==> config.mk <==
export PLATFORM = ihp-sg13g2
export DESIGN_NAME = smart_timer
export DESIGN_NICKNAME = d
export VERILOG_FILES = /design/src/rtl/traffic_pkg.sv /design/src/rtl/tick_prescaler.sv /design/src/rtl/smart_timer.sv
export SDC_FILE = /design/constraint.sdc
export NUM_CORES = 1
export LEC_CHECK = 0
export BUFFER_PORTS_ARGS = -buffer_cell sg13g2_buf_2
export CAP_MARGIN = 5
export CORE_ASPECT_RATIO = 0.9
export CORE_MARGIN = 30
export CORE_UTILIZATION = 61
export CTS_BUF_LIST = sg13g2_buf_4
export CTS_CLUSTER_DIAMETER = 40
export DETAILED_ROUTE_END_ITERATION = 10
export GPL_TIMING_DRIVEN = 0
export HOLD_SLACK_MARGIN = 0.1
export MAX_ROUTING_LAYER = Metal4
export PLACE_DENSITY = 0.88
export SETUP_SLACK_MARGIN = 0.2
export SYNTH_ARGS = -nofsm -noshare
export SYNTH_HDL_FRONTEND = slang
export SYNTH_SLANG_ARGS = --single-unit
==> constraint.sdc <==
create_clock -name clk -period 1.4 [get_ports clk]
set_input_delay 0.21 -clock clk [delete_from_list [all_inputs] [get_ports clk]]
set_output_delay 0.21 -clock clk [all_outputs]
set_load 0.005 [all_outputs]
==> src/rtl/traffic_pkg.sv <==
// Shared types and constants for the traffic-light controller and its countdown timer.
package traffic_pkg;

    localparam int TLEN_W = 5;

    localparam logic [TLEN_W-1:0] RED_LEN    = 5'd20;
    localparam logic [TLEN_W-1:0] YELLOW_LEN = 5'd3;
    localparam logic [TLEN_W-1:0] GREEN_LEN  = 5'd15;

    typedef enum logic [1:0] {
        IDLE = 2'd0,
        RUN  = 2'd1,
        HOLD = 2'd2
    } timer_state_t;

    // True when a remaining count c lies in the final warning window 1..w.
    function automatic logic in_window(input logic [TLEN_W-1:0] c,
                                       input logic [TLEN_W-1:0] w);
        return (c != '0) && (c <= w);
    endfunction

endpackage

==> src/rtl/tick_prescaler.sv <==
// Divides clk down to a one-cycle tick every TICK_DIV enabled cycles; clr restarts the period.
module tick_prescaler #(
    parameter logic [31:0] TICK_DIV = 32'd50_000_000
) (
    input  logic clk,
    input  logic reset,
    input  logic clr,
    input  logic en,
    output logic tick
);

    localparam int              CNT_W = $clog2(TICK_DIV + 32'd1);
    localparam logic [CNT_W-1:0] LAST = CNT_W'(TICK_DIV - 32'd1);

    logic [CNT_W-1:0] r_cnt;

    assign tick = en && (r_cnt == LAST);

    always_ff @(posedge clk or posedge reset) begin
        if (reset) begin
            r_cnt <= '0;
        end else if (clr || tick) begin
            r_cnt <= '0;
        end else if (en) begin
            r_cnt <= r_cnt + 1'b1;
        end
    end

endmodule

==> src/rtl/smart_timer.sv <==
// Freezable seconds countdown with expiry and final-window flicker pulses.
// Define SMART_TIMER_REMAIN_EN to expose the live count on t_remain.
module smart_timer
    import traffic_pkg::*;
#(
    parameter logic [31:0] TICK_DIV       = 32'd50_000_000,
    parameter logic [4:0]  FLICKER_WINDOW = 5'd5
) (
    input  logic              clk,
    input  logic              reset,
    input  logic              t_start,
    input  logic [TLEN_W-1:0] t_length,
    input  logic              t_freeze,
    output logic              t_done,
    output logic              t_flicker,
    output logic              t_busy
`ifdef SMART_TIMER_REMAIN_EN
    ,
    output logic [TLEN_W-1:0] t_remain
`endif
);

    timer_state_t      r_state;
    timer_state_t      w_next_state;
    logic [TLEN_W-1:0] r_count;
    logic [TLEN_W-1:0] w_count_next;
    logic              r_done;
    logic              r_flicker;
    logic              w_pre_en;
    logic              w_tick;
    logic              w_tick_eff;
    logic              w_expire;
    logic              w_flick;

    assign w_pre_en = (r_state != IDLE) && !t_freeze;

    tick_prescaler #(
        .TICK_DIV(TICK_DIV)
    ) u_prescaler (
        .clk  (clk),
        .reset(reset),
        .clr  (t_start),
        .en   (w_pre_en),
        .tick (w_tick)
    );

    // A load on the same edge swallows the tick: no decrement, no pulses.
    assign w_tick_eff   = w_tick && !t_start;
    assign w_count_next = (r_count != '0) ? r_count - 1'b1 : r_count;
    assign w_expire     = w_tick_eff && (r_count == 5'd1);
    assign w_flick      = w_tick_eff && in_window(w_count_next, FLICKER_WINDOW);

    always_ff @(posedge clk or posedge reset) begin
        if (reset) begin
            r_state <= IDLE;
        end else begin
            r_state <= w_next_state;
        end
    end

    always_comb begin
        w_next_state = r_state;
        if (t_start) begin
            w_next_state = (t_length == '0) ? IDLE : RUN;
        end else begin
            case (r_state)
                IDLE:    w_next_state = IDLE;
                RUN:     if (w_expire)      w_next_state = IDLE;
                         else if (t_freeze) w_next_state = HOLD;
                HOLD:    if (w_expire)       w_next_state = IDLE;
                         else if (!t_freeze) w_next_state = RUN;
                default: w_next_state = IDLE;
            endcase
        end
    end

    always_comb begin
        t_busy = (r_state != IDLE);
    end

    always_ff @(posedge clk or posedge reset) begin
        if (reset) begin
            r_count   <= '0;
            r_done    <= 1'b0;
            r_flicker <= 1'b0;
        end else begin
            r_done    <= t_start ? (t_length == '0) : w_expire;
            r_flicker <= w_flick;
            if (t_start) begin
                r_count <= t_length;
            end else if (w_tick_eff) begin
                r_count <= w_count_next;
            end
        end
    end

    assign t_done    = r_done;
    assign t_flicker = r_flicker;

`ifdef SMART_TIMER_REMAIN_EN
    assign t_remain = r_count;
`endif

endmodule
# ---- Word-level counts from Yosys, hierarchy flattened
# Index checks and enable logic that the tools add are counted.
dict set report word_totals {
  ff_bits 35
  input_bits 9
  output_inout_bits 3
  wordCells 43
}
dict set report classes {
  add_sub_neg 2
  n_lt_le_gt_ge 1
  eq_ne 6
  muxes 13
  reduce_logical 16
}
# op n
set op_table {}
lappend op_table {{2-to-1 mux 26 bit} 2}
lappend op_table {{adder 26 x 1 -> 26 bit, second input constant} 1}
lappend op_table {{equality test 26 bit, second input constant} 1}
lappend op_table {{2-to-1 mux 5 bit} 3}
lappend op_table {{2-to-1 mux 2 bit} 5}
lappend op_table {{nonzero test 5 bit} 2}
lappend op_table {{!= test 4 bit, second input constant} 2}
lappend op_table {{logical AND 1 bit} 6}
lappend op_table {{nonzero test 2 bit} 3}
lappend op_table {{equality test 5 x 1 -> 1 bit, second input constant} 1}
lappend op_table {{<= comparator 5 x 3 -> 1 bit, second input constant} 1}
lappend op_table {{logical NOT 5 bit} 1}
lappend op_table {{subtractor 5 x 1 -> 5 bit, second input constant} 1}
lappend op_table {{case mux 2 bit (2 select lines)} 1}
lappend op_table {{equality test 2 x 1 -> 1 bit, second input constant} 1}
lappend op_table {{equality test 2 bit, second input constant} 1}
lappend op_table {{logical NOT 1 bit} 2}
lappend op_table {{2-to-1 mux 1 bit} 2}
lappend op_table {{AND reduction 2 bit} 1}
lappend op_table {{logical OR 1 bit} 1}

# ---- Logic depth before layout (Yosys ltp)
# Gate-level depths: netlist of run 1.
dict set report logic_depth {
  ltp_word 8
  ltp_mapped 7
  depth_no_buf 5
}

# ---- Hierarchy
# A second synthesis of run 1 with hierarchy kept.
dict set report hier_totals {
  cells_unflattened 210
  hier_area_um2 3510.8
}
# module n_inst cells_each area_per_inst_um2 seq_area_each_um2
set by_module_without_submodules {}
lappend by_module_without_submodules {tick_prescaler 1 154 2607.3 1273.7}
lappend by_module_without_submodules {smart_timer 1 56 903.5 440.9}

# ---- Worst setup path before layout of run 1
# Ideal clock, no wire load.
dict set report synth_path {
  path_type {register -> register}
  start {reg u_prescaler.r_cnt[13]}
  end {reg r_count[0]}
  setup_time_ns 0.122
  t_arrival_ns 1.080
  required_time_ns 1.278
  setup_slack_ns 0.198
  stages_incl_launch_ff 7
  path_buffers 1
  period_less_slack_ns 1.202
  path_cell_list {dfrbpq_1 nand4_1 nor4_2 and4_1 buf_2 mux2_1 mux2_1}
}
dict set report synth_between {
  elab_chain_len 4
}
# item line_no
set synth_rtl {}
lappend synth_rtl {{start, declared} tick_prescaler.sv:15} ;# logic [CNT_W-1:0] r_cnt;
lappend synth_rtl {{start signal, assigned} tick_prescaler.sv:25} ;# r_cnt <= r_cnt + 1'b1;
lappend synth_rtl {{equality test 26 bit} tick_prescaler.sv:17} ;# assign tick = en && (r_cnt == LAST);
lappend synth_rtl {{logical AND 1 bit} tick_prescaler.sv:17}
lappend synth_rtl {{logical AND 1 bit} smart_timer.sv:48} ;# assign w_tick_eff = w_tick && !t_start;
lappend synth_rtl {{nonzero test 2 bit (no line)} -}
lappend synth_rtl {{end signal, assigned} smart_timer.sv:90} ;# r_count <= t_length;
lappend synth_rtl {{end signal, assigned} smart_timer.sv:92} ;# r_count <= w_count_next;
lappend synth_rtl {{end, declared} smart_timer.sv:25} ;# logic [TLEN_W-1:0] r_count;
# No other way between the ends.
# A chain may end at the register's enable or synchronous reset.

# ---- Final worst setup path of run 1
dict set report layout_path {
  start {reg u_prescaler.r_cnt[16]}
  end {reg r_count[0]}
}
# Same word-level chain as after synthesis.

==> flow_summary.toml, run 1 <==
[sta]
fin_setup_tns_ps = 0
finalMaxSlewViolations = 0
setup_viol = 0
fin_crit_sh_pct = 88.3
rsz0062_at_grt = "true"
fanout_violations = 0
skew_ps = 6.84
fin_ws_ps = 163
min_period_ps = 1240
relSlewSlack_pct = 85.6
tightestPinTransition_ps = 362
timing.fmax_mhz = 808
final-hold-violation-count = 0

[cells_and_area]
final_cell_area_mm2 = 0.00447
fin_nets = 273
fin_cells = 267
antenna_cells = 0
final_layout_size_suffix_gt1_share_pct = 33.7
area_growth_pct = 24.8

[die]
coreArea_mm2 = 0.00576
rows = 19
ios = 12
taps = 0
die_w_um = 141
dieArea_mm2 = 0.0187
dieHeight_um = 133
start_util_pct = 62.2

[global_route]
antenna_found_initial = 0
track_usage_pct = 6.89
grt_max_degree = 9
grt-ovfl-total = 0
first_global_vias = 1712
grt_pass1_wl_um = 10500

[synth]
yosysTopAreaCellShare_pct = 47.9
avgSynthCellArea_um2 = 17.5
synth_flop_cell = "dfrbpq_1"
synth.largest_area_cell = "dfrbpq_1"
synth.most_common_cell = "dfrbpq_1"
synth_area_mm2 = 0.00358
yosysWarnings = 1
synth_common_cells = "dfrbpq_1, xnor2_1, nor2_2"
synth_cell_types = 32
syn-num-nets = 214
seq_area_frac_synth_pct = 47.9
synth.area.top_cells = "dfrbpq_1, xnor2_1, nor2_2, nor4_1, nor3_1"
syn_inst = 205
synth_seq_cells = 35

[setup_path]
required_ps = 1510
path_delay_family = "simple AND/OR/NAND/NOR gates"
reg2reg_setup_slack_ps = 160
crit_path_max_fanout = 5
path_class = "flip-flop to flip-flop"
critPathSlowestCell = "or4_1"
rr_endpoint = "r_count[0]"
critPathMaxStageDelay_ps = 210
rr_worst_depth = 6
r2r-start = "u_prescaler.r_cnt[16]"
arrival_ps = 1350
crit_path_end_kind = "flip-flop"
cp-start-kind = "flip-flop"
critPathMostFrequentCell = "mux2_1"
crit_chain = "or4_1 -> nor4_2 -> and4_1 -> buf_8 -> mux2_1 -> mux2_1"
path_buf_inv = 1

[detailed_routing]
dr_wl_metal4_um = 307
wl_metal2_um = 3700
drc = 0
final_antenna_net_count = 0
wl_per_cell_um = 24.6
viasPerCell = 6.43
drt_iter0_drc = 100
drt_pass1_iterations = 4
vias = 1716
highest_layer = "Metal4"
wl_um = 6570
wl_metal3_um = 2570

[placement]
dp_hpwl_um = 4110
place_congestion = 0.577
dpl_cell_area_mm2 = 0.00375
place_ws_ps = -307
portBuffers = 11
dpl.cell_count = 226

[power]
netSwitchingFraction_pct = 15.9
internal_power_w = 0.00168
pwr-share-comb_pct = 6.1
p_leak_nw = 113
pwr-share-clk_pct = 24.2
ir_drop_mv = 4.60
seqPwrFrac_pct = 69.7
p_switching_w = 0.000318
power_density_mw_per_mm2 = 447

[clock_tree]
cts.sinks = 35
cts_made_buffers = 9
clk_path_buf_depth = 2
clk_pin_slew_ps = 40
htreeDepth = 3
cts_tree = "built"
cts_hold_buffers = 0
ctsRootBufferMaster = "buf_4"
clk_latency_ps = 220

[min_path]
hold_depth = 3
min_from = "t_length[4]"
min_path_type = "primary input to flip-flop"
min_to = "r_count[4]"

[run]
cap_violations = 0

[status]
outcome = "finished, final reports clean"
## power groups by stage
stage | registers, W | clock network [W] | logic, W
final | 0.00139 | 0.000484 | 0.000121
after global routing | 0.00139 | 0.000529 | 0.000131
after detailed placement | 0.00140 | 0 | 0.000105
after global placement | 0.00140 | 0 | 0.0000969
after floorplan | 0.00140 | 0 | 0.0000744
after CTS | 0.00139 | 0.000488 | 0.000119
## flip-flops by register name (all words and copies together) (netlist names)
signal / count
u_prescaler.r_cnt: 26
r_count: 5
t_flicker: 1
t_done: 1
r_state: 2
## cells in the final DEF, fill, tap and decap left out, types with 3 or more instances in the layout
master and count:
buf_1 31, nor2_2 22, xnor2_1 21, dfrbpq_1 20
inv_1 15, buf_2 15, dfrbpq_2 15, nand2_1 13
nor2_1 11, buf_4 11, nor4_2 10, o21ai_1 9
nand4_1 7, nand3_1 7, buf_16 6, nor3_1 6
nor3_2 5, xor2_1 5, nor4_1 4, nand2b_1 4
mux2_1 4, a21oi_1 4, nor2b_1 3, or2_1 3
buf_8 3
## through the flow
| step | hold slack (ps) | utilization, % | total power (W) |
|---|---|---|---|
| detailed placement | 315 | 65.2 | 0.00151 |
| finish | 164 | 77.6 | 0.00200 |
| CTS | 154 | 76.3 | 0.00200 |
| global route | 147 | 77.6 | 0.00205 |
| floorplan | 299 | - | 0.00147 |
| global placement | 312 | 63.9 | 0.00150 |
## kinds of logic after synthesis
family                 count (synthesis)  share of synthesized area, %
AO/OA/AOI/OAI                         15                          3.90
XOR/XNOR                              26                          10.5
buffers and inverters                 19                          6.03
flip-flops                            35                          47.9
multiplexers                           4                          2.03
AND/OR/NAND/NOR                      106                          29.6
## worst max path at each step
stage | cells after the start | from | slack, ps | end
after floorplan | 6 | u_prescaler.r_cnt[13] | 210 | r_count[0]
after global routing | 7 | u_prescaler.r_cnt[1] | 90 | r_count[2]
final | 6 | u_prescaler.r_cnt[16] | 160 | r_count[0]
after global placement | 7 | u_prescaler.r_cnt[12] | 3 | u_prescaler.r_cnt[19]
after CTS | 6 | u_prescaler.r_cnt[16] | 160 | r_count[0]
after detailed placement | 8 | u_prescaler.r_cnt[12] | -310 | u_prescaler.r_cnt[10]
## final cells by class
type                            count  area [um2]
Fill cell                         223        1290
Buffer                              9         230
Timing Repair Buffer               48         503
Multi-Input combinational cell    151        1780
Clock buffer                        9         131
Sequential cell                    35        1740
Clock inverter                      5        27.2
Inverter                           10        54.4
## per-layer routing
| layer | global-route usage, % | vias to the layer above |
|---|---|---|
| Metal5 | - | - |
| Metal4 | 0.243 | 0 |
| Metal3 | 6.74 | 64 |
| Metal2 | 13.7 | 801 |
| Metal1 | - | 851 |
## timing repair
item	in CTS	in global routing
pin swaps	35	24
resized for setup	46	9
setup buffers	22	5
endpoints found under the setup margin	33	33
cloned	0	0
## tightest hold or removal path, cell delays in order
cell	delay, ps
buf_2	60
nand2_1	40
o21ai_1	40
Power figures use the tool's default switching activity.
==> run 2, diff against run 1 <==
Settings changed: PLACE_DENSITY 0.88 to not set, PLACE_DENSITY_LB_ADDON set to 0.12, RECOVER_POWER set to 50.
==> run 2 against run 1 <==
Against the previous run:
- critical path depth grew 2
- setup slack lost 31 ps
- sequential power is essentially flat
- die area is the same
- cell count grew 2.6%
- power grew 0.31%
- non-clock buffer count grew 7
- clock-buffer cell count is the same
- critical path type unchanged
- largest cell class unchanged
==> flow_summary.toml, run 2 (synthesized netlist as in run 1, its figures left out) <==
[status]
outcome = "finished, final reports clean"

[clock_tree]
clk_latency_ps = 220
cts_hold_buffers = 0
htreeDepth = 3
cts_tree = "built"
ctsRootBufferMaster = "buf_4"
clk_path_buf_depth = 2
cts.sinks = 35
cts_made_buffers = 9
clk_pin_slew_ps = 40

[setup_path]
cp-start-kind = "flip-flop"
arrival_ps = 1360
critPathMaxStageDelay_ps = 230
crit_chain = "or3_1 -> nand4_1 -> buf_2 -> buf_2 -> buf_4 -> nor4_2 -> xnor2_1 -> nor2_1"
crit_path_max_fanout = 5
crit_path_end_kind = "flip-flop"
critPathMostFrequentCell = "buf_2"
required_ps = 1490
reg2reg_setup_slack_ps = 130
path_class = "flip-flop to flip-flop"
critPathSlowestCell = "dfrbpq_1"

[detailed_routing]
wl_per_cell_um = 26.3
drt_pass1_iterations = 4
drc = 0
drt_iter0_drc = 95
final_antenna_net_count = 0
vias = 1721
wl_um = 7200
viasPerCell = 6.28

[global_route]
grt-ovfl-total = 0
grt_pass1_wl_um = 10900
first_global_vias = 1736
antenna_found_initial = 0
track_usage_pct = 7.06
grt_max_degree = 9

[cells_and_area]
multiInputGateArea_mm2 = 0.00178
layout_commonest_cell = "buf_1"
reg.largest.list = "u_prescaler.r_cnt: 26 flops, r_count: 5 flops, r_state: 2 flops"
seqCellArea_mm2 = 0.00174
layout_common_cells = "buf_1, dfrbpq_1, nor2_2"
final_layout_size_suffix_gt1_share_pct = 32.8
fin_nets = 280
area_growth_pct = 27.0
largest_reg_flops = 26
fillers = 228
antenna_cells = 0
largest_register = "u_prescaler.r_cnt"

[die]
coreArea_mm2 = 0.00576
dieHeight_um = 133
rows = 19
dieArea_mm2 = 0.0187
die_w_um = 141
taps = 0
ios = 12
start_util_pct = 62.2

[placement]
dp_hpwl_um = 4420
portBuffers = 11
place_congestion = 0.567

[sta]
timing.fmax_mhz = 789
rsz0062_at_grt = "true"
finalMaxSlewViolations = 0
tightestPinTransition_ps = 273
setup_viol = 0
fin_crit_sh_pct = 90.5
hold_ws_ps = 167
skew_ps = 4.48
fin_setup_tns_ps = 0
final-hold-violation-count = 0
min_period_ps = 1270
fanout_violations = 0
relSlewSlack_pct = 89.1

[power]
pwr-share-comb_pct = 6.2
ir_drop_mv = 4.40
netSwitchingFraction_pct = 16.1
p_leak_nw = 109
pwr-share-clk_pct = 24.3
p_switching_w = 0.000323
seqPwrFrac_pct = 69.4
power_density_mw_per_mm2 = 441
internal_power_w = 0.00168

[run]
cap_violations = 0

[min_path]
min_path_type = "primary input to flip-flop"
[run 2: cell count changes in the layout (fill, tap and decap cells not counted)]
cell and delta:
nor3_2 -1, nor3_1 +1, buf_8 +1, dfrbpq_1 +3
dfrbpq_2 -3, nor4_2 +1, nor4_1 -1, buf_4 +2
buf_1 +4
[run 2: final cells by class]
| cell class | instances | area share [%] |
|---|---|---|
| Inverter | 10 | 1.20 |
| Timing Repair Buffer | 55 | 12.8 |
| Clock inverter | 5 | 0.599 |
| Sequential cell | 35 | 38.2 |
| Buffer | 9 | 5.07 |
| Clock buffer | 9 | 2.87 |
| Multi-Input combinational cell | 151 | 39.2 |
[run 2: worst max-delay path: cells and delay by family, from the launching register on]
kind / cells / cell delay [ps]
XOR/XNOR: 1 / 120
buffers and inverters: 3 / 320
flip-flops: 1 / 230
AND/OR/NAND/NOR: 4 / 480
[run 2: worst paths after layout]
check	startpoint	endpoint	depth (start not counted)
setup / recovery	r_state[0]	u_prescaler.r_cnt[22]	8
hold / removal	t_length[4]	r_count[4]	3
setup reg to reg	r_state[0]	u_prescaler.r_cnt[22]	8
hold reg to reg	u_prescaler.r_cnt[23]	u_prescaler.r_cnt[23]	2
max in group asynchronous	reset	u_prescaler.r_cnt[24]	5
min in group asynchronous	reset	t_flicker	3
[run 2: power by group through the flow]
stage / clock [W] / sequential (W) / combinational (W)
floorplan: 0 / 0.00140 / 0.0000744
global placement: 0 / 0.00140 / 0.0000974
detailed placement: 0 / 0.00141 / 0.000107
CTS: 0.000491 / 0.00139 / 0.000121
global route: 0.000532 / 0.00139 / 0.000134
finish: 0.000488 / 0.00139 / 0.000125
[run 2: metrics by stage]
stage	cell area (um2)	setup slack [ps]	std cells	total power [W]	util, %
final	4550	132	274	0.00200	79.0
after global placement	3680	10.3	216	0.00150	63.9
after global routing	4550	69.3	274	0.00206	79.0
after detailed placement	3760	-312	227	0.00151	65.3
after floorplan	3580	209	205	0.00147	-
after CTS	4420	159	265	0.00200	76.8
[run 2: what timing repair did]
action | in CTS | in global routing
setup buffers | 24 | 9
setup endpoints to repair | 33 | 33
pin swaps | 31 | 22
resized for setup | 43 | 13
cloned | 0 | 0
[run 2: metal layers]
layer   wire [um]  vias to the layer above  global-route usage [%]  share of wire, %
Metal4        301                        0                   0.535               4.2
Metal5          0                        -                       -                 0
Metal1          -                      865                       -                 -
Metal3       2780                       48                    7.21                39
Metal2       4120                      808                    13.4                57
==> run 3, diff against run 2 <==
Settings changed: PLACE_DENSITY_LB_ADDON 0.12 to 0.05.
==> run 3 against run 2 <==
Against the previous run:
- die area stayed put
- clock-buffer cell count stayed put
- largest power group unchanged
- maximum frequency is 1.8% lower
- combinational power hardly changed
- non-clock buffer count is 9 lower
- sequential power hardly changed
==> flow_summary.toml, run 3 (synthesized netlist as in run 1, its figures left out) <==
[detailed_routing]
final_antenna_net_count = 0
wl_metal3_um = 2850
wl_per_cell_um = 26.3
highest_layer = "Metal4"
vias = 1689
wl_um = 6970
drt_iter0_drc = 148
drt_pass1_iterations = 4
wl_metal2_um = 3870
drc = 0
viasPerCell = 6.37
dr_wl_metal4_um = 249

[global_route]
grt_max_degree = 9
first_global_vias = 1658
track_usage_pct = 6.97
antenna_found_initial = 0
grt_pass1_wl_um = 10600
grt-ovfl-total = 0

[placement]
portBuffers = 11
place_congestion = 0.578
dpl_cell_area_mm2 = 0.00375
dp_hpwl_um = 4240

[die]
dieHeight_um = 133
start_util_pct = 62.2
rows = 19
taps = 0
coreArea_mm2 = 0.00576
die_w_um = 141
ios = 12
dieArea_mm2 = 0.0187

[power]
ir_drop_mv = 4.72
pwr-share-clk_pct = 24.5
seqPwrFrac_pct = 69.2
p_leak_nw = 112
power_density_mw_per_mm2 = 449
p_switching_w = 0.000328
internal_power_w = 0.00168
pwr-share-comb_pct = 6.2
netSwitchingFraction_pct = 16.3

[sta]
skew_ps = 8.50
hold_ws_ps = 171
finalMaxSlewViolations = 0
setup_viol = 0
relSlewSlack_pct = 86.3
fin_crit_sh_pct = 92.2
final-hold-violation-count = 0
timing.fmax_mhz = 775
rsz0062_at_grt = "true"
fanout_violations = 0
min_period_ps = 1290
fin_setup_tns_ps = 0
tightestPinTransition_ps = 345

[clock_tree]
cts_tree = "built"
clk_latency_ps = 230
clk_pin_slew_ps = 50
ctsRootBufferMaster = "buf_4"
htreeDepth = 3
clk_path_buf_depth = 2
cts_made_buffers = 9
cts.sinks = 35

[cells_and_area]
antenna_cells = 0
final_cell_area_mm2 = 0.00448
reg.largest.list = "u_prescaler.r_cnt: 26 flops, r_count: 5 flops, r_state: 2 flops"
final_layout_size_suffix_gt1_share_pct = 33.2
area_growth_pct = 25.1
largest_reg_flops = 26
layout_common_cells = "buf_1, nor2_2, dfrbpq_1"
largest_register = "u_prescaler.r_cnt"
fin_util_pct = 77.8
layout_commonest_cell = "buf_1"
fillers = 228
fin_nets = 271

[setup_path]
required_ps = 1510
path_class = "flip-flop to flip-flop"
arrival_ps = 1400
crit_path_max_fanout = 4
crit_path_end_kind = "flip-flop"
cp-start-kind = "flip-flop"
rr_worst_depth = 7

[status]
outcome = "finished, final reports clean"

[min_path]
min_path_type = "primary input to flip-flop"
hold_depth = 3

[run]
cap_violations = 0
==> run 3: final cells by class <==
class	count	area [um2]	share of cell area [%]
Clock buffer	9	131	2.92
Timing Repair Buffer	46	519	11.6
Clock inverter	5	27.2	0.608
Sequential cell	35	1740	38.8
Inverter	10	54.4	1.22
Buffer	9	230	5.15
Multi-Input combinational cell	151	1780	39.7
==> run 3: timing repair <==
item                                    CTS  global route
pin swaps                                21            21
resized for setup                        43            12
endpoints found under the setup margin   33            33
hold buffers                              0             0
setup buffers                            18             7
cloned                                    0             0
==> run 3: worst max-delay path, cell delays in order, from the launching register on <==
cell and delay (ps):
dfrbpq_2 190, nand4_1 110, buf_2 110, buf_1 110, or4_2 270, nor4_2 150
xnor2_1 170, nor2_1 70
==> run 3: path summary, 6_finish.rpt <==
check	start	endpoint	slack (ps)
setup / recovery	u_prescaler.r_cnt[15]	u_prescaler.r_cnt[23]	110
hold / removal	t_length[3]	r_count[3]	170
setup reg to reg	u_prescaler.r_cnt[15]	u_prescaler.r_cnt[23]	110
hold reg to reg	r_state[0]	r_state[1]	340
max in group asynchronous	reset	u_prescaler.r_cnt[4]	400
min in group asynchronous	reset	r_state[1]	420
==> run 3: per-layer routing <==
metal	vias to the layer above	GRT usage [%]
Metal5	-	-
Metal4	0	0.122
Metal3	51	7.19
Metal2	788	13.5
Metal1	850	-
==> run 3: power by group through the flow <==
stage,Sequential [W],Combinational (W),Clock [W]
CTS,0.00139,0.000121,0.000497
global placement,0.00140,0.0000968,0
finish,0.00139,0.000125,0.000493
detailed placement,0.00140,0.000107,0
global route,0.00139,0.000134,0.000534
floorplan,0.00140,0.0000744,0
==> run 3: per-stage QoR <==
step / setup slack (ps) / total power [W] / instances
6_report: 109 / 0.00201 / 265
5_1_grt: 19.5 / 0.00206 / 265
2_1_floorplan: 209 / 0.00147 / 205
4_1_cts: 162 / 0.00201 / 258
3_5_place_dp: -372 / 0.00151 / 226
3_3_place_gp: -63.0 / 0.00150 / 216
